This run uses the ASAP7 PDK with modified .lib files. The gates' delay, capacitance and power values were changed, so the results differ from those of the original ASAP7. The other PDK files (.lef, .gds, wire RC) are unchanged.

--- src/rtl/fetch_pkg.sv ---
// Shared definitions for the picoMIPS fetch stage: FSM states and opcodes.
package fetch_pkg;

  typedef enum logic [1:0] {
    IDLE  = 2'd0,
    FETCH = 2'd1,
    ISSUE = 2'd2,
    HALT  = 2'd3
  } fetch_state_t;

  localparam int OPCODE_W = 6;

  localparam logic [OPCODE_W-1:0] OP_NOP  = 6'h00;
  localparam logic [OPCODE_W-1:0] OP_ADD  = 6'h01;
  localparam logic [OPCODE_W-1:0] OP_ADDI = 6'h02;
  localparam logic [OPCODE_W-1:0] OP_HALT = 6'h3F;

endpackage

--- src/rtl/fetch_unit_pc_next.sv ---
// Next program counter: hold, increment, or add a sign-extended relative offset.
// All arithmetic wraps modulo 2^PSIZE.
module pc_next #(
  parameter int PSIZE = 8,
  parameter int OFFW  = 8
) (
  input  logic [PSIZE-1:0] pc,
  input  logic [OFFW-1:0]  offset,
  input  logic             pc_incr,
  input  logic             pc_relbranch,
  output logic [PSIZE-1:0] next_pc
);

  // Wide enough to hold both the PC and the raw offset before truncation.
  localparam int W = (PSIZE > OFFW) ? PSIZE : OFFW;

  logic [W-1:0] offset_ext;

  // Sign-extend the offset, then keep only the PC-width bits.
  assign offset_ext = W'($signed(offset));

  // Select among the three PC update rules.
  always_comb begin
    // NOTE: default assignment first so every path drives next_pc and no latch is inferred.
    next_pc = pc;
    if (pc_incr) begin
      if (pc_relbranch) next_pc = pc + offset_ext[PSIZE-1:0];
      else              next_pc = pc + PSIZE'(1);
    end
  end

endmodule

--- src/rtl/fetch_unit.sv ---
// picoMIPS instruction fetch stage: owns the PC, fetches over a req/valid
// handshake, holds the word in the instruction register until retire.
module fetch_unit
  import fetch_pkg::*;
#(
  parameter int PSIZE    = 8,
  parameter int ISIZE    = 20,
  parameter int OFFW     = 8,
  parameter int RESET_PC = 0
) (
  input  logic             clk,
  input  logic             reset,
  output logic [PSIZE-1:0] mem_addr,
  output logic             mem_req,
  input  logic             mem_valid,
  input  logic [ISIZE-1:0] mem_rdata,
  output logic [ISIZE-1:0] instr,
  output logic [5:0]       opcode,
  output logic             instr_valid,
  input  logic             ex_ready,
  input  logic             pc_incr,
  input  logic             pc_relbranch,
  output logic [PSIZE-1:0] pc,
  output logic             halted
);

  fetch_state_t     state;
  logic [PSIZE-1:0] next_pc;

  assign mem_addr = pc;
  assign opcode   = instr[ISIZE-1 -: 6];

  pc_next #(
    .PSIZE (PSIZE),
    .OFFW  (OFFW)
  ) u_pc_next (
    .pc           (pc),
    .offset       (instr[OFFW-1:0]),
    .pc_incr      (pc_incr),
    .pc_relbranch (pc_relbranch),
    .next_pc      (next_pc)
  );

  // Fetch FSM with registered handshake outputs, instruction register and PC.
  always_ff @(posedge clk) begin
    // NOTE: non-blocking assignments so every register updates from pre-edge values.
    if (reset) begin
      state       <= IDLE;
      pc          <= PSIZE'(RESET_PC);
      mem_req     <= 1'b0;
      instr_valid <= 1'b0;
      instr       <= '0;
      halted      <= 1'b0;
    end else begin
      case (state)
        IDLE: begin
          state   <= FETCH;
          mem_req <= 1'b1;
        end
        FETCH: begin
          if (mem_valid) begin
            instr       <= mem_rdata;
            instr_valid <= 1'b1;
            mem_req     <= 1'b0;
            state       <= ISSUE;
          end
        end
        ISSUE: begin
          if (ex_ready) begin
            pc          <= next_pc;
            instr_valid <= 1'b0;
            if (opcode == OP_HALT) begin
              state  <= HALT;
              halted <= 1'b1;
            end else begin
              state   <= FETCH;
              mem_req <= 1'b1;
            end
          end
        end
        HALT: begin
          state <= HALT;
        end
        default: begin
          state <= IDLE;
        end
      endcase
    end
  end

  // Handshake and decoder-interface sanity checks.
  a_addr_stable: assert property (@(posedge clk)
    (mem_req && !mem_valid && !reset) |=> $stable(mem_addr));

  a_instr_stable: assert property (@(posedge clk)
    (instr_valid && !ex_ready && !reset) |=> $stable(instr));

  a_opcode_known: assert property (@(posedge clk)
    instr_valid |-> !$isunknown(opcode));

endmodule

--- config.mk ---
export PLATFORM = asap7
export DESIGN_NAME = fetch_unit
export DESIGN_NICKNAME = d
export VERILOG_FILES = /design/src/rtl/fetch_pkg.sv /design/src/rtl/fetch_unit_pc_next.sv /design/src/rtl/fetch_unit.sv
export SDC_FILE = /design/constraint.sdc
export NUM_CORES = 1
export LEC_CHECK = 0
export ABC_AREA = 1
export BUFFER_PORTS_ARGS = -buffer_cell BUFx4_ASAP7_75t_R
export CAP_MARGIN = 0
export CORE_ASPECT_RATIO = 0.75
export CORE_MARGIN = 1
export CORE_UTILIZATION = 30
export CORNER = TC
export CTS_CLUSTER_DIAMETER = 40
export DETAILED_ROUTE_END_ITERATION = 7
export HOLD_SLACK_MARGIN = 15.0
export MAX_ROUTING_LAYER = M5
export PLACE_DENSITY_LB_ADDON = 0.12
export SLEW_MARGIN = 20
export SYNTH_ARGS = -nofsm -noshare
export SYNTH_HDL_FRONTEND = slang
export SYNTH_SLANG_ARGS = --single-unit
export TC_NLDM_LIB_FILES = /design/modified/asap7sc7p5t_AO_RVT_TT_nldm_211120.lib /design/modified/asap7sc7p5t_INVBUF_RVT_TT_nldm_220122.lib /design/modified/asap7sc7p5t_OA_RVT_TT_nldm_211120.lib /design/modified/asap7sc7p5t_SIMPLE_RVT_TT_nldm_211120.lib /design/modified/asap7sc7p5t_SEQ_RVT_TT_nldm_220123.lib
export TNS_END_PERCENT = 10
--- constraint.sdc ---
# times in ps, capacitances in fF
create_clock -name clk -period 210 [get_ports clk]
set_input_delay 42 -clock clk [delete_from_list [all_inputs] [get_ports clk]]
set_output_delay 42 -clock clk [all_outputs]
set_load 0.5 [all_outputs]
--- asap7_excerpts/config.mk ---
# Excerpt of asap7/config.mk
# The design's config.mk overrides what is set with ?=.
export DONT_USE_CELLS          = *x1p*_ASAP7* *xp*_ASAP7*
export DONT_USE_CELLS          += SDF* ICG*
export PLACE_DENSITY ?= 0.60
export MIN_ROUTING_LAYER       ?= M2
export MIN_CLK_ROUTING_LAYER   ?= M4
export MAX_ROUTING_LAYER       ?= M7
--- asap7_excerpts/tech.lef ---
# Excerpt of asap7/lef/asap7_tech_1x_201209.lef
LAYER M2
  TYPE ROUTING ;
  DIRECTION HORIZONTAL ;
  WIDTH 0.018 ;
  PITCH 0.045 0.036 ;
END M2
LAYER M3
  TYPE ROUTING ;
  DIRECTION VERTICAL ;
  PITCH 0.036 ;
  WIDTH 0.018 ;
END M3
LAYER M4
  TYPE ROUTING ;
  DIRECTION HORIZONTAL ;
  PITCH 0.048 ;
  WIDTH 0.024 ;
END M4
LAYER M5
  TYPE ROUTING ;
  DIRECTION VERTICAL ;
  PITCH 0.048 ;
  WIDTH 0.024 ;
END M5
LAYER M6
  TYPE ROUTING ;
  DIRECTION HORIZONTAL ;
  PITCH 0.064 ;
  WIDTH 0.032 ;
END M6
LAYER M7
  TYPE ROUTING ;
  DIRECTION VERTICAL ;
  PITCH 0.064 ;
  WIDTH 0.032 ;
  TYPE ROUTING ;
  DIRECTION VERTICAL ;
END M7
# Excerpt of asap7/lef/asap7sc7p5t_28_R_1x_220121a.lef
SITE asap7sc7p5t
  CLASS CORE ;
  SIZE 0.054 BY 0.270 ;
END asap7sc7p5t
--- asap7_excerpts/setRC.tcl ---
# Excerpt of asap7/setRC.tcl
# Resistance in kohm and capacitance in fF, per um of wire. Final timing uses extracted values instead.
set_layer_rc -layer M2 -resistance 4.62311E-02 -capacitance 1.84542E-01
set_layer_rc -layer M3 -resistance 3.63251E-02 -capacitance 1.53955E-01
set_layer_rc -layer M4 -resistance 2.03083E-02 -capacitance 1.89434E-01
set_layer_rc -layer M5 -resistance 1.93005E-02 -capacitance 1.71593E-01
set_layer_rc -layer M6 -resistance 1.18619E-02 -capacitance 1.76146E-01
set_layer_rc -layer M7 -resistance 1.25311E-02 -capacitance 1.47030E-01
set_wire_rc -signal -resistance 3.23151E-02 -capacitance 1.73323E-01
set_wire_rc -clock -resistance 5.13971E-02 -capacitance 1.44549E-01
--- asap7_excerpts/modified/cells.lib ---
/* modified .lib (not the original values) */
/* Excerpt of the modified library that the flow read. It holds, for a selection of cell families,
   the type with the most total area after synthesis of the first run. It also covers part of the
   worst setup path after layout of the first run. Delay tables are given for some arcs of that
   path, cut to the rows and columns near its slews and loads. Further tables are examples, with
   their first few index points only. All files have the units and conditions of the first.
   Everything else is left out. */
/* /design/modified/asap7sc7p5t_AO_RVT_TT_nldm_211120.lib (modified) */
library (asap7sc7p5t_AO_RVT_TT_nldm_211120) {
  delay_model : table_lookup;
  capacitive_load_unit (1,ff);
  leakage_power_unit : "1pW";
  time_unit : "1ps";
  voltage_unit : "1V";
  nom_voltage : 0.7;
  lu_table_template (delay_template_7x7_x1) {
    variable_1 : input_net_transition;
    variable_2 : total_output_net_capacitance;
  }
  cell (AOI21x1_ASAP7_75t_R) {
    area : 0.11664;
    leakage_power () {
      value : 137.116;
    }
    pin (Y) {
      direction : output;
      function : "(!A1 * !B) + (!A2 * !B)";
      timing () {
        related_pin : "A1";
        timing_sense : negative_unate;
        timing_type : combinational;
        cell_rise (delay_template_7x7_x1) {
          index_1 ("5, 10, 20");
          index_2 ("0.36, 0.72");
          values ( \
            "5.92127, 7.02863", \
            "6.8251, 7.92194", \
            "8.17366, 9.49406" \
          );
        }
      }
    }
    pin (A1) {
      direction : input;
      capacitance : 1.40178;
    }
    pin (A2) {
      direction : input;
      capacitance : 1.21374;
    }
    pin (B) {
      direction : input;
      capacitance : 1.42931;
    }
  }
}
/* /design/modified/asap7sc7p5t_INVBUF_RVT_TT_nldm_220122.lib (modified) */
library (asap7sc7p5t_INVBUF_RVT_TT_nldm_211120) {
  lu_table_template (delay_template_7x7_x1) {
    variable_1 : input_net_transition;
    variable_2 : total_output_net_capacitance;
  }
  power_lut_template (power_template_7x7_x1) {
    variable_1 : input_transition_time;
    variable_2 : total_output_net_capacitance;
  }
  cell (BUFx2_ASAP7_75t_R) {
    area : 0.0729;
    leakage_power () {
      value : 124.148;
    }
    pin (Y) {
      direction : output;
      function : "A";
    }
    pin (A) {
      direction : input;
      capacitance : 0.544965;
    }
  }
  cell (BUFx4_ASAP7_75t_R) {
    area : 0.10206;
    pin (Y) {
      direction : output;
      function : "A";
      timing () {
        related_pin : "A";
        timing_sense : positive_unate;
        timing_type : combinational;
        cell_rise (delay_template_7x7_x1) {
          index_1 ("20, 40");
          index_2 ("2.88, 5.76");
          values ( \
            "32.4544, 36.7196", \
            "39.8839, 44.1497" \
          );
        }
      }
    }
    pin (A) {
      direction : input;
      capacitance : 0.549526;
    }
  }
  cell (INVx1_ASAP7_75t_R) {
    area : 0.04374;
    leakage_power () {
      value : 51.1588;
    }
    pin (Y) {
      direction : output;
      function : "!A";
      timing () {
        related_pin : "A";
        timing_sense : negative_unate;
        timing_type : combinational;
        cell_rise (delay_template_7x7_x1) {
          index_1 ("20, 40");
          index_2 ("1.44, 2.88");
          values ( \
            "13.5891, 18.8365", \
            "18.4218, 25.1301" \
          );
        }
      }
      internal_power () {
        related_pin : "A";
        rise_power (power_template_7x7_x1) {
          index_1 ("5, 10, 20");
          index_2 ("0.72, 1.44, 2.88");
          values ( \
            "0.148323, 0.152204, 0.154825", \
            "0.141809, 0.14547, 0.146592", \
            "0.139525, 0.14184, 0.14644" \
          );
        }
      }
    }
    pin (A) {
      direction : input;
      capacitance : 0.588932;
    }
  }
}
/* /design/modified/asap7sc7p5t_OA_RVT_TT_nldm_211120.lib (modified) */
library (asap7sc7p5t_OA_RVT_TT_nldm_211120) {
  lu_table_template (delay_template_7x7_x1) {
    variable_1 : input_net_transition;
    variable_2 : total_output_net_capacitance;
  }
  power_lut_template (power_template_7x7_x1) {
    variable_1 : input_transition_time;
    variable_2 : total_output_net_capacitance;
  }
  cell (OA21x2_ASAP7_75t_R) {
    area : 0.10206;
    leakage_power () {
      value : 117.363;
    }
    pin (Y) {
      direction : output;
      function : "(A1 * B) + (A2 * B)";
      timing () {
        related_pin : "A1";
        timing_sense : positive_unate;
        timing_type : combinational;
        cell_rise (delay_template_7x7_x1) {
          index_1 ("5, 10, 20");
          index_2 ("1.44, 2.88, 5.76");
          values ( \
            "15.7762, 18.5345, 23.3221", \
            "16.9137, 19.6702, 24.4518", \
            "19.3896, 22.1042, 26.8942" \
          );
        }
      }
      internal_power () {
        related_pin : "B";
        when : "(!A1 * A2)";
        rise_power (power_template_7x7_x1) {
          index_1 ("5, 10, 20");
          index_2 ("1.44, 2.88");
          values ( \
            "0.145887, 0.152937", \
            "0.142777, 0.149614", \
            "0.139262, 0.142428" \
          );
        }
      }
    }
    pin (A1) {
      direction : input;
      capacitance : 0.571325;
    }
    pin (A2) {
      direction : input;
      capacitance : 0.602438;
    }
    pin (B) {
      direction : input;
      capacitance : 0.589834;
    }
  }
}
/* /design/modified/asap7sc7p5t_SIMPLE_RVT_TT_nldm_211120.lib (modified) */
library (asap7sc7p5t_SIMPLE_RVT_TT_nldm_211120) {
  lu_table_template (delay_template_7x7_x1) {
    variable_1 : input_net_transition;
    variable_2 : total_output_net_capacitance;
  }
  cell (AND3x1_ASAP7_75t_R) {
    area : 0.08748;
    leakage_power () {
      value : 58.4408;
    }
    pin (Y) {
      direction : output;
      function : "(A * B * C)";
      timing () {
        related_pin : "A";
        timing_sense : positive_unate;
        timing_type : combinational;
        cell_rise (delay_template_7x7_x1) {
          index_1 ("5, 10");
          index_2 ("0.72, 1.44");
          values ( \
            "15.5513, 18.2368", \
            "16.4713, 19.1904" \
          );
        }
      }
    }
    pin (A) {
      direction : input;
      capacitance : 0.536677;
    }
    pin (B) {
      direction : input;
      capacitance : 0.503244;
    }
    pin (C) {
      direction : input;
      capacitance : 0.502584;
    }
  }
  cell (FAx1_ASAP7_75t_R) {
    area : 0.20412;
    leakage_power () {
      value : 218.555;
    }
    pin (CON) {
      direction : output;
      function : "(!A * !B) + (!A * !CI) + (!B * !CI)";
      timing () {
        related_pin : "A";
        timing_sense : negative_unate;
        timing_type : combinational;
        cell_rise (delay_template_7x7_x1) {
          index_1 ("5, 10");
          index_2 ("0.72, 1.44");
          values ( \
            "18.8464, 24.3749", \
            "20.4163, 25.9976" \
          );
        }
      }
    }
    pin (SN) {
      direction : output;
      function : "(A * B * !CI) + (A * !B * CI) + (!A * B * CI) + (!A * !B * !CI)";
    }
    pin (A) {
      direction : input;
      capacitance : 2.48467;
    }
    pin (B) {
      direction : input;
      capacitance : 2.71553;
    }
    pin (CI) {
      direction : input;
      capacitance : 2.03247;
    }
  }
  cell (NAND2x1_ASAP7_75t_R) {
    area : 0.08748;
    leakage_power () {
      value : 68.4266;
    }
    pin (Y) {
      direction : output;
      function : "(!A) + (!B)";
      timing () {
        related_pin : "A";
        timing_sense : negative_unate;
        timing_type : combinational;
        cell_rise (delay_template_7x7_x1) {
          index_1 ("5, 10, 20");
          index_2 ("0.72, 1.44");
          values ( \
            "8.92431, 11.4735", \
            "10.3995, 13.0324", \
            "13.5456, 16.1289" \
          );
        }
      }
    }
    pin (A) {
      direction : input;
      capacitance : 1.29714;
    }
    pin (B) {
      direction : input;
      capacitance : 1.29733;
    }
  }
  cell (NOR2x1_ASAP7_75t_R) {
    area : 0.08748;
    leakage_power () {
      value : 68.1121;
    }
    pin (Y) {
      direction : output;
      function : "(!A * !B)";
      timing () {
        related_pin : "A";
        timing_sense : negative_unate;
        timing_type : combinational;
        cell_rise (delay_template_7x7_x1) {
          index_1 ("5, 10");
          index_2 ("0.72, 1.44, 2.88");
          values ( \
            "6.7422, 8.78036, 12.7955", \
            "7.83449, 9.88874, 13.9248" \
          );
        }
      }
    }
    pin (A) {
      direction : input;
      capacitance : 1.20163;
    }
    pin (B) {
      direction : input;
      capacitance : 1.22062;
    }
  }
  cell (OR2x2_ASAP7_75t_R) {
    area : 0.08748;
    leakage_power () {
      value : 187.733;
    }
    pin (Y) {
      direction : output;
      function : "(A) + (B)";
      timing () {
        related_pin : "A";
        timing_sense : positive_unate;
        timing_type : combinational;
        cell_rise (delay_template_7x7_x1) {
          index_1 ("5, 10, 20");
          index_2 ("1.44, 2.88");
          values ( \
            "14.7652, 17.4575", \
            "16.173, 18.8781", \
            "18.8603, 21.5304" \
          );
        }
      }
    }
    pin (A) {
      direction : input;
      capacitance : 0.597926;
    }
    pin (B) {
      direction : input;
      capacitance : 0.614502;
    }
  }
  cell (XOR2x2_ASAP7_75t_R) {
    area : 0.16038;
    leakage_power () {
      value : 191.436;
    }
    pin (Y) {
      direction : output;
      function : "(A * !B) + (!A * B)";
      timing () {
        related_pin : "A";
        timing_sense : positive_unate;
        timing_type : combinational;
        when : "!B";
        cell_rise (delay_template_7x7_x1) {
          index_1 ("5, 10, 20");
          index_2 ("1.44, 2.88, 5.76");
          values ( \
            "22.1734, 25.9339, 32.3788", \
            "23.3346, 27.0925, 33.5373", \
            "25.4876, 29.2281, 35.6504" \
          );
        }
      }
    }
    pin (A) {
      direction : input;
      capacitance : 1.01292;
    }
    pin (B) {
      direction : input;
      capacitance : 1.06923;
    }
  }
}
/* /design/modified/asap7sc7p5t_SEQ_RVT_TT_nldm_220123.lib (modified) */
library (asap7sc7p5t_SEQ_RVT_TT_nldm_220123) {
  lu_table_template (delay_template_7x7) {
    variable_1 : input_net_transition;
    variable_2 : total_output_net_capacitance;
  }
  power_lut_template (passive_power_template_7x1) {
    variable_1 : input_transition_time;
  }
  cell (DFFHQNx1_ASAP7_75t_R) {
    area : 0.2916;
    leakage_power () {
      value : 133.247;
    }
    pin (QN) {
      direction : output;
      function : "IQN";
      timing () {
        related_pin : "CLK";
        timing_sense : non_unate;
        timing_type : rising_edge;
        cell_fall (delay_template_7x7) {
          index_1 ("10, 20, 40");
          index_2 ("1.44, 2.88");
          values ( \
            "50.7955, 58.8626", \
            "53.9702, 62.0357", \
            "59.4308, 67.4946" \
          );
        }
      }
    }
    pin (CLK) {
      direction : input;
      capacitance : 0.526957;
      internal_power () {
        when : "(!D * !QN)";
        fall_power (passive_power_template_7x1) {
          index_1 ("5, 10, 20");
          values ( \
            "0.780418, 0.775751, 0.767728" \
          );
        }
      }
    }
    pin (D) {
      direction : input;
      capacitance : 0.620292;
    }
    ff (IQN,IQNN) {
      clocked_on : "CLK";
      next_state : "!D";
    }
  }
}
(results with the modified .lib)
* Word-level counts from Yosys, hierarchy flattened
Cells that the tools add are included.
Widths: inputs -> output; s select.
** Storage, ports and cells
- Flip-flop bits (word level) :: 33
- Input bits :: 26
- Output and inout port bits :: 45
- Word-level logic and storage cells :: 36
** Cells by class
- $add $sub $neg :: 2
- Equality and inequality tests :: 7
- Muxes and demuxes :: 12
- Reduce and logical (&&, ||, !) cells :: 9
** Operators with widths (number)
- $reduce_and 3->1 :: 3
- $add 8x1->8 const B :: 1
- $add 8x8->8 :: 1
- $mux 8 :: 1
- $pmux 2 s4 :: 1
- $eq 6x6->1 const B :: 1
- $mux 2 :: 3
- $ne 2x2->1 const B :: 3
- $mux 1 :: 5
- $eq 2x2->1 const B :: 2
- $reduce_and 2->1 :: 2
- $reduce_and 4->1 :: 1
- $pmux 1 s3 :: 1
- $reduce_bool 3->1 :: 1
- $eq 2x1->1 const B :: 1
- $logic_not 2->1 :: 1
- $pmux 1 s2 :: 1
- $reduce_bool 2->1 :: 1

* Depth between registers and ports, before layout
Gate-level depths: netlist of the first run.
- Word-level depth :: 4
- Depth in mapped cells :: 10
- Gate-level depth less buffers :: 9

* Modules after synthesis
Synthesis of the first run repeated with hierarchy kept, for this count alone.
** Second synthesis, totals
- Cells, all modules :: 266
- Area, all modules :: 31.099 µm²
** Modules (own cells, without submodules)
- fetch_unit :: instances 1, cells an instance 174, area an instance 22.060 µm², seq. area each 9.623 µm²
- pc_next :: instances 1, cells an instance 92, area an instance 9.040 µm², seq. area each 0.000 µm²

* Worst setup path before layout of the first run
Ideal clock, no wire load.
- Kind :: register to register
- Start point :: register pc[1] (netlist: mem_addr[1])
- End point :: register pc[4] (netlist: mem_addr[4])
- Library setup time :: 19.4 ps
- Data arrival time :: 191.4 ps
- Required time :: 190.6 ps
- Slack :: -0.8 ps
- Stages on the path, launching flop included :: 8
- Path buffers :: 0
- Clock period less this slack :: 210.8 ps
- Cells stage by stage :: DFFHQNx1 > INVx1 > FAx1 > INVx1 > AND3x4 > NOR2x2 > XOR2x1 > AOI21x1
** Between the ends
- Cells in the longest elaborated chain, start to end :: 2
- Elaborated cells between the ends (all ways) :: 3
- Classes of those cells :: add/sub (2); mux (1)
** Ends and longest elaborated chain
- start, declared :: RTL line fetch_unit.sv:23 : output logic [PSIZE-1:0] pc,
- start signal, assigned :: RTL line fetch_unit.sv:49 : pc <= PSIZE'(RESET_PC);
- start signal, assigned :: RTL line fetch_unit.sv:70 : pc <= next_pc;
- $add 8x1->8 / $add 8x8->8 (equally long branches) :: RTL line fetch_unit_pc_next.sv:28, fetch_unit_pc_next.sv:27
- $mux 8 (*) :: RTL line fetch_unit_pc_next.sv:27 : if (pc_relbranch) next_pc = pc + offset_ext[PSIZE-1:0];
Mark *: on every way between the ends. The rest lies on a longest branch, timed or not.
A chain may end at the register's enable or synchronous reset.

* Final worst setup path of the first run
- Start point :: register pc[0] (netlist: mem_addr[0])
- End point :: output port mem_addr[0]
** RTL lines
- end, declared :: RTL line fetch_unit.sv:13 : output logic [PSIZE-1:0] mem_addr,
No word-level cell between the ends.

* The excerpt's cells in the synthesized netlist of the first run
** Cells by type
- DFFHQNx1 :: number 33, area of all instances 9.623 µm²
- OA21x2 :: number 49, area of all instances 5.001 µm²
- INVx1 :: number 44, area of all instances 1.925 µm²
- AOI21x1 :: number 13, area of all instances 1.516 µm²
- BUFx2 :: number 20, area of all instances 1.458 µm²
- AND3x1 :: number 9, area of all instances 0.787 µm²
- NOR2x1 :: number 9, area of all instances 0.787 µm²
- NAND2x1 :: number 7, area of all instances 0.612 µm²
- XOR2x2 :: number 3, area of all instances 0.481 µm²
- FAx1 :: number 1, area of all instances 0.204 µm²
- OR2x2 :: number 1, area of all instances 0.087 µm²
- types not in the excerpt (16) :: number 45, area of all instances 5.132 µm²
- total :: number 234, area of all instances 27.615 µm²

* Slew, load and delay along the final worst setup path of the first run
Loads are pin plus wire capacitance. Wire resistance can move a delay away from a plain table lookup.
** Start of the path
- Kind :: register to output
- Launch clock arrival :: 64.1 ps
** Arcs
- DFFHQNx1 :: timing arc CLK->QN, transitions rise->fall, input wire delay 0.0 ps, slew at the input 27.6 ps, load capacitance 1.63 fF, cell delay 57.1 ps, arrival at the output 121.2 ps
- INVx1 :: timing arc A->Y, transitions fall->rise, input wire delay 0.1 ps, slew at the input 25.7 ps, load capacitance 2.55 fF, cell delay 19.2 ps, arrival at the output 140.6 ps
- BUFx4 :: timing arc A->Y, transitions rise->rise, input wire delay 0.4 ps, slew at the input 25.4 ps, load capacitance 0.78 fF, cell delay 31.3 ps, arrival at the output 172.3 ps
** At the end point
- Data arrival time :: 172.3 ps
- Required time :: 168.0 ps
- Slack :: -4.3 ps

(results with the modified .lib)
==> results of run 1 <==
[synth_stat cells]
master     n  share of area, %
AND2x2     3              0.95
AND2x4     3               1.6
AND3x1     9               2.9
AND3x4     1              0.74
AND5x1     1              0.42
AO21x1    11               3.5
AOI21x1   13               5.5
BUFx12f    1              0.95
BUFx2     20               5.3
BUFx3      1              0.32
DFFHQNx1  33                35
FAx1       1              0.74
INVx1     44               7.0
INVx2      6               1.3
INVx6      1              0.42
INVx8      1              0.53
NAND2x1    7               2.2
NOR2x1     9               2.9
NOR2x2     5               2.6
NOR3x1     2               1.2
OA211x2    1              0.42
OA21x2    49                18
OAI21x1    6               2.5
OAI22x1    1              0.53
OR2x2      1              0.32
XOR2x1     1              0.63
XOR2x2     3               1.7
[tightest hold or removal path: cells and delay by family]
kind	cells	cell delay [ps]
AOI/OAI and AO/OA	1	17
buffers and inverters	2	43
[logic make-up after synthesis]
group / synth area share (%)
xor+xnor: 2.38
flops: 34.8
fa+ha+maj: 0.739
simple gates: 15.7
buf+inv: 15.7
compound gates: 30.6
[metal layers]
| metal | share of wire (%) | wire length [µm] |
|---|---|---|
| M3 | 42 | 273 |
| M7 | 0 | 0 |
| M5 | 5.6 | 36 |
| M2 | 45 | 291 |
| M4 | 7.1 | 46 |
| M6 | 0 | 0 |
[final timing paths]
kind                      end  cells past startpoint
hold / removal      instr[14]                      3
hold reg to reg       mem_req                      1
setup / recovery  mem_addr[0]                      2
setup reg to reg  mem_addr[4]                      8
[timing repair]
item / in CTS / in global routing
gates cloned: 0 / 0
gates resized for setup: 20 / 21
hold endpoints to repair: 20 / 0
setup endpoints to repair: 27 / 37
setup buffers: 9 / 3
hold buffers: 20 / 0
pin swaps: 2 / 5
[through the flow]
step / power [mW] / instances / util [%] / TNS [ps]
after global routing: 0.567 / 403 / 45.7 / -84.4
after CTS: 0.553 / 400 / 45.0 / -66.2
after detailed placement: 0.409 / 364 / 41.3 / -48.5
final: 0.551 / 403 / 45.7 / -16.4
after global placement: 0.409 / 364 / 41.3 / -40.9
after floorplan: 0.358 / 234 / - / 0
[flip-flops by register name (all words and copies together), names as in the netlist]
| register | cells |
|---|---|
| state | 2 |
| halted | 1 |
| instr | 20 |
| instr_valid | 1 |
| mem_addr | 8 |
| mem_req | 1 |
[report_power, final]
| part | switching (mW) | leakage, nW | internal [mW] |
|---|---|---|---|
| combinational | 0.0518 | 33.4 | 0.0784 |
| clock | 0.0775 | 0.898 | 0.0618 |
| sequential | 0.00700 | 4.27 | 0.274 |
[layout by cell type, fill, tap and decap left out]
cell type	netlist	final
BUFx4	0	51
OA21x2	49	49
DFFHQNx1	33	33
BUFx3	1	29
INVx1	44	28
BUFx4f	0	23
INVx2	6	22
BUFx2	20	20
AOI21x1	13	13
AO21x1	11	11
NOR2x1	9	9
AND3x1	9	9
NAND2x1	7	7
OAI21x1	6	6
BUFx6f	0	6
NOR2x2	5	5
AND2x4	3	3
XOR2x2	3	3
AND2x2	3	3
NOR3x1	2	2
INVx8	1	1
AND3x4	1	1
INVx6	1	1
OR2x2	1	1
XOR2x1	1	1
OA211x2	1	1
AND5x1	1	1
OAI22x1	1	1
FAx1	1	1
INVx4	0	1
INVx5	0	1
[final cells by class]
| type | instances | area (µm²) | area share (%) |
|---|---|---|---|
| sequential | 33 | 9.62 | 23.6 |
| clock buffer | 6 | 0.627 | 1.54 |
| multi-input combinational | 127 | 13.6 | 33.5 |
| tap | 60 | 1.75 | 4.29 |
| timing repair buffer | 123 | 12.1 | 29.8 |
| clock inverter | 2 | 0.190 | 0.465 |
| inverter | 52 | 2.77 | 6.80 |
==> impl_metrics.ini, run 1 <==
[critical_path]
critical-path-max-stage-delay_ps = 57
required_ps = 168
r2r-start = mem_addr[0]
cp_max_fo = 3
crit_path_end_kind = output pin
reg2reg_slack_ps = 0.3
crit_path_start = mem_addr[0]
path_cells = INVx1, BUFx4
slowest_stage = DFFHQNx1
cp-start-kind = flop
crit_type = reg2out
path_delay_family = flip-flops
arrival_ps = 172
crit_buf_inv = 2

[timing]
slew_headroom_pct = 78.4
finalSetupViolCount = 6
max_freq_mhz = 4670
maxSlewViolCount = 0
post-route-period-util_pct = 102
min_period_ps = 214
rsz0062_at_grt = yes
hold_slack_ps = 21.1
fin_skew_ps = 3.76
finalHoldViolCount = 0
worst_pin_slew_ps = 69.1
setup_slack_ps = -4.34

[worst_hold_path]
worstHoldPathType = in2reg
min_from = mem_rdata[14]

[synthesis]
syn_area_per_cell_um2 = 0.118
synth-seq-cells = 33
syn_inst = 234
yosysSeqAreaShare_pct = 34.8
synth_warnings = 1
mappedNetlistNets = 261
ys_types = 27
synth_area_um2 = 27.6

[detailed_routing]
wire_per_inst_um = 1.61
vias = 2255
drcViolationCount = 0
drt-initial-drc-count = 20
avgViaCountPerCell = 5.60
dr.pass1.iters = 3
wl_um = 647
ant_nets = 0

[power_and_ir_drop]
peakVddDrop_mv = 5.05
p_per_area_nw_per_um2 = 13500
leakagePower_nw = 38.5

[global_routing]
gr-total-overflow = 0
grt_first_pass_wirelength_um = 1020
m3_usage_pct = 9.99
grt_max_degree = 22
grtUsagem2_pct = 14.6
first_global_vias = 2209
top_usage_layer = M2
gr-usage-m4_pct = 2.45
grt_usage_pct = 7.82

[layout]
drive_gt1_share_pct = 64.4
fin_area_um2 = 40.7
area_growth_pct = 47.5
final_net_count = 369
diodes = 0
fillers = 489

[clock_network]
cts.sink_count = 33
cts_max_level = 2
clockBufferDepth = 2
cts_made_buffers = 5
clk_pin_slew_worst_paths_ps = 28
cts_tree = built
clk_latency_ps = 64
cts-root-buf = BUFx4

[floorplanning]
rows = 30
coreArea_um2 = 89.2
pin_count = 71
die_h_um = 10.3
initial_core_util_pct = 30.9
die_x_um = 13.1
die-area_um2 = 135

[place]
portBuffers = 70
pre_cts_ws_ps = -18.1
dp_hpwl_um = 517
placed_area_um2 = 36.8
place_congestion = 0.556

[status]
outcome = finished with violations
violations = setup timing

[flow_run]
maxCapViolCount = 0
(Power assumes the default switching activity.)
==> run 2: changes to the inputs <==
--- a/config.mk
+++ b/config.mk
@@ -8,7 +8,6 @@
 export ABC_AREA = 1
 export BUFFER_PORTS_ARGS = -buffer_cell BUFx4_ASAP7_75t_R
 export CAP_MARGIN = 0
-export CORE_ASPECT_RATIO = 0.75
 export CORE_MARGIN = 1
 export CORE_UTILIZATION = 30
 export CORNER = TC
==> constraint.sdc (replaced) <==
# times in ps, capacitances in fF
create_clock -name clk -period 240 [get_ports clk]
set_input_delay 48 -clock clk [delete_from_list [all_inputs] [get_ports clk]]
set_output_delay 48 -clock clk [all_outputs]
set_load 0.5 [all_outputs]
(results with the modified .lib)
==> impl_metrics.ini, run 2 (same netlist as run 1, synthesis figures left out) <==
[clock_network]
clockBufferDepth = 2
clk_latency_ps = 63
cts_tree = built
clk_pin_slew_worst_paths_ps = 46
postCtsSetupRepairBufs = 0
cts_made_buffers = 5
cts_max_level = 2
cts-root-buf = BUFx2
cts.sink_count = 33

[place]
dp_hpwl_um = 460
portBuffers = 70
place_congestion = 0.558
dp.cells = 358
pre_cts_ws_ps = 4.01

[global_routing]
first_global_vias = 2139
gr-total-overflow = 0
grt_max_degree = 22
grt_first_pass_wirelength_um = 955
grt_usage_pct = 7.23

[layout]
layout.cells.non_filler = 388
layout_commonest_cell = BUFx4
final_net_count = 344
largest_register = instr
largest_reg_flops = 20
most-common-layout-cells = 69 x BUFx4, 49 x OA21x2, 43 x INVx1
drive_gt1_share_pct = 56.9
diodes = 0
area_growth_pct = 37.4

[power_and_ir_drop]
power_uw = 451
power.internal_uw = 335
leakagePower_nw = 32.5
p_sw_uw = 115
switching_share_pct = 25.6
peakVddDrop_mv = 2.75
combPwrFrac_pct = 22.1
p_seq_share_pct = 54.5
clkPwrFrac_pct = 23.3
p_per_area_nw_per_um2 = 11900

[critical_path]
crit_path_start = instr[1]
crit_path_end_kind = output pin
required_ps = 192
cp_max_fo = 3
arrival_ps = 182
reg2reg_slack_ps = 20
cp-start-kind = flop
r2r-start = state[1]
r2r_cells = 6
crit_end = instr[1]
rr_endpoint = mem_addr[7]
crit_type = reg2out

[floorplanning]
die_h_um = 11.6
pin_count = 71
die_x_um = 11.6
initial_core_util_pct = 30.6
coreArea_um2 = 90.3
die-area_um2 = 134
rows = 35

[detailed_routing]
wl_um = 595
drcViolationCount = 0
drt-initial-drc-count = 44
ant_nets = 0
vias = 2089
dr.pass1.iters = 2
wire_per_inst_um = 1.53
avgViaCountPerCell = 5.38

[timing]
finalSetupTns_ps = 0
finalSetupViolCount = 0
min_period_ps = 230
post-route-period-util_pct = 95.7
worst_pin_slew_ps = 105
maxSlewViolCount = 0
hold_slack_ps = 22.8
rsz0062_at_grt = no
setup_slack_ps = 10.4
finalHoldViolCount = 0
slew_headroom_pct = 67.3
fin_skew_ps = 6.41
max_freq_mhz = 4360

[worst_hold_path]
worstHoldPathType = in2reg
min_from = mem_rdata[9]

[status]
outcome = finished, final reports clean

[flow_run]
maxCapViolCount = 0
[run 2: area by class of cell]
| class | count | area (µm²) |
|---|---|---|
| Tap cell | 70 | 2.04 |
| Multi-Input combinational cell | 127 | 13.6 |
| Inverter | 52 | 2.55 |
| Sequential cell | 33 | 9.62 |
| Clock inverter | 2 | 0.190 |
| Timing Repair Buffer | 98 | 9.40 |
| Fill cell | 488 | 52.4 |
| Clock buffer | 6 | 0.481 |
[run 2: how the worst min path moves through the flow]
| stage | end | slack [ps] | depth (start not counted) |
|---|---|---|---|
| finish | instr[9] | 23 | 3 |
| detailed placement | mem_req | 48 | 1 |
| global placement | mem_req | 49 | 1 |
| global route | instr[9] | 18 | 3 |
| floorplan | mem_req | 47 | 1 |
| CTS | instr[11] | 21 | 3 |
[run 2: through the flow]
stage,area [µm²],utilization (%)
floorplan,27.6,-
finish,37.9,42.0
global placement,35.6,39.5
CTS,37.9,42.0
detailed placement,35.6,39.5
global route,37.9,42.0
[run 2: layer usage]
layer / up-vias / GRT usage, % / wire, µm
M7: - / - / 0
M6: 0 / - / 0
M5: 0 / 2.42 / 33
M4: 42 / 2.69 / 44
M3: 97 / 10.6 / 275
M2: 1061 / 11.6 / 241
M1: 889 / - / -
[run 2: power by group through the flow]
stage               clock, mW  sequential [mW]  combinational [mW]
floorplan                   0            0.255              0.0575
CTS                     0.106            0.246               0.101
finish                  0.105            0.246              0.0998
detailed placement          0            0.256              0.0943
global route            0.113            0.246               0.105
global placement            0            0.256              0.0945
[run 2: what timing repair did]
| action | 4_1_cts | 5_1_grt |
|---|---|---|
| hold endpoints to repair | 25 | 0 |
| hold buffers | 22 | 0 |
| resized for setup | 0 | 2 |
| endpoints found under the setup margin | 0 | 3 |
[run 2: worst max-delay path, stage by stage (launching register included)]
cell and delay [ps]:
DFFHQNx1 71, INVx1 19, BUFx4 30
==> run 3: changes to the inputs <==
--- a/config.mk
+++ b/config.mk
@@ -19,6 +19,8 @@
 export SLEW_MARGIN = 20
 export SYNTH_ARGS = -nofsm -noshare
 export SYNTH_HDL_FRONTEND = slang
+export SYNTH_HIERARCHICAL = 1
+export SYNTH_MINIMUM_KEEP_SIZE = 0
 export SYNTH_SLANG_ARGS = --single-unit
 export TC_NLDM_LIB_FILES = /design/modified/asap7sc7p5t_AO_RVT_TT_nldm_211120.lib /design/modified/asap7sc7p5t_INVBUF_RVT_TT_nldm_220122.lib /design/modified/asap7sc7p5t_OA_RVT_TT_nldm_211120.lib /design/modified/asap7sc7p5t_SIMPLE_RVT_TT_nldm_211120.lib /design/modified/asap7sc7p5t_SEQ_RVT_TT_nldm_220123.lib
 export TNS_END_PERCENT = 10
(results with the modified .lib)
==> impl_metrics.ini, run 3 <==
[place]
place_congestion = 0.532
pre_cts_ws_ps = -11.2
portBuffers = 70
dp_hpwl_um = 494

[clock_network]
clockBufferDepth = 2
cts-root-buf = BUFx2
cts.sink_count = 33
clk_latency_ps = 62
cts_made_buffers = 5
clk_pin_slew_worst_paths_ps = 45
cts_max_level = 2
cts_tree = built

[timing]
slew_headroom_pct = 76.7
fin_skew_ps = 5.97
finalHoldViolCount = 0
finalSetupViolCount = 0
post-route-period-util_pct = 98.1
max_freq_mhz = 4250
rsz0062_at_grt = yes
min_period_ps = 236
maxSlewViolCount = 0
setup_slack_ps = 4.47
worst_pin_slew_ps = 74.4

[synthesis]
yosysMostFrequentCell = OA21x2
synth_area_leader_cell = DFFHQNx1
synth_area_um2 = 31.1
synth_common_cells = 56 x OA21x2, 48 x INVx1, 33 x DFFHQNx1
mappedNetlistNets = 293
synth_area_leaders = DFFHQNx1 31%, OA21x2 18%, INVx1 6.8%
syn_inst = 266
ys.flop_type = DFFHQNx1
syn_area_per_cell_um2 = 0.117
synth_warnings = 33
synth_top_area_share_pct = 30.9
ys_types = 28
yosysSeqAreaShare_pct = 30.9
synth-async-reset-ratio_pct = 0
synth-seq-cells = 33

[critical_path]
slowest_stage = DFFHQNx1
crit_buf_inv = 4
critical-path-max-stage-delay_ps = 56
r2r_cells = 11
cp_max_fo = 3
r2r-start = instr[0]
crit_path_start = instr[0]
reg2reg_slack_ps = 4
required_ps = 290
crit_type = reg2reg
path_cells = INVx1, INVx2, AOI21x1, INVx2, FAx1, INVx1, NOR3x1, AOI21x1, XNOR2x1, AO21x1, OA21x2
cp-start-kind = flop
crit_path_end_kind = flop
rr_endpoint = mem_addr[4]
arrival_ps = 286
path_delay_family = flip-flops

[floorplanning]
coreArea_um2 = 101
initial_core_util_pct = 30.7
rows = 37
pin_count = 71
die-area_um2 = 148
die_h_um = 12.2
die_x_um = 12.2

[detailed_routing]
drt-initial-drc-count = 20
ant_nets = 0
drcViolationCount = 0
top_layer = M5
wl_m2_um = 277
dr.pass1.iters = 3
dr_wl_m4_um = 36
vias = 2231
avgViaCountPerCell = 5.20
wl_m3_um = 266
wire_per_inst_um = 1.45
wl_um = 621

[worst_hold_path]
hold-path-endpoint = mem_addr[5]
worstHoldPathType = in2reg
holdPathStages = 3
min_from = pc_incr

[power_and_ir_drop]
peakVddDrop_mv = 3.40
p_per_area_nw_per_um2 = 11600
power_uw = 480
leakagePower_nw = 36.1

[global_routing]
grt_first_pass_wirelength_um = 1030
grt_usage_pct = 6.94
first_global_vias = 2259
grt_max_degree = 32
gr-total-overflow = 0

[layout]
largest_register = instr
layout_commonest_cell = BUFx4
most-common-layout-cells = 70 x BUFx4, 56 x OA21x2, 40 x INVx1
area_growth_pct = 33.4
largest_reg_flops = 20
drive_gt1_share_pct = 58.3
diodes = 0
final_net_count = 381

[status]
outcome = finished, final reports clean

[flow_run]
maxCapViolCount = 0
-- run 3: timing repair --
item                       in CTS  in global routing
setup endpoints to repair       9                  8
setup buffers                   0                  1
pin swaps                       1                  1
hold endpoints to repair       22                  0
gates resized for setup         4                  5
hold buffers                   22                  0
-- run 3: metal layers --
metal,GRT usage [%],vias to the layer above
M2,12.1,1100
M3,9.55,91
M7,-,-
M4,1.90,44
M5,2.74,0
M6,-,0
M1,-,996
-- run 3: kinds of logic after synthesis --
family          synth area share, %
buf+inv                        17.8
compound gates                 31.6
flops                          30.9
xor+xnor                       2.67
fa+ha+maj                     0.656
simple gates                   16.4
-- run 3: worst register-to-register path, stage by stage, from the launching register on --
cell and delay [ps]:
DFFHQNx1 56, INVx1 12, INVx2 10, AOI21x1 11
INVx2 12, FAx1 25, INVx1 18, NOR3x1 11
AOI21x1 15, XNOR2x1 23, AO21x1 14, OA21x2 15
-- run 3: area by class of cell --
cell class                 count  area, µm²
inverter                      55       2.77
clock inverter                 2      0.190
clock buffer                   6      0.481
fill                         544       59.9
tap                           74       2.16
timing repair buffer         108       10.3
sequential                    33       9.62
multi-input combinational    151       16.0
-- run 3: where the power goes --
part	switching, mW	internal (mW)	total, mW
Combinational	0.0560	0.0750	0.131
Clock	0.0670	0.0365	0.103
Sequential	0.00453	0.241	0.246
-- run 3: through the flow --
| step | TNS (ps) | utilization (%) | hold slack, ps | cells | area, µm² |
|---|---|---|---|---|---|
| 2_1_floorplan | -8.09 | - | 41.6 | 266 | 31.2 |
| 3_3_place_gp | -24.3 | 38.5 | 55.6 | 399 | 39.0 |
| 3_5_place_dp | -28.6 | 38.5 | 56.1 | 399 | 39.0 |
| 4_1_cts | 0 | 40.8 | 17.8 | 429 | 41.3 |
| 5_1_grt | -9.72 | 40.9 | 16.1 | 429 | 41.5 |
| 6_report | 0 | 40.9 | 20.2 | 429 | 41.5 |
-- run 3: how the worst max path moves through the flow --
stage,to,slack [ps],cells past startpoint
2_1_floorplan,mem_addr[4],-5,11
3_3_place_gp,mem_addr[4],-10,10
3_5_place_dp,mem_addr[4],-11,10
4_1_cts,pc[1],0.9,3
5_1_grt,mem_addr[6],-5,13
6_report,mem_addr[4],4,11
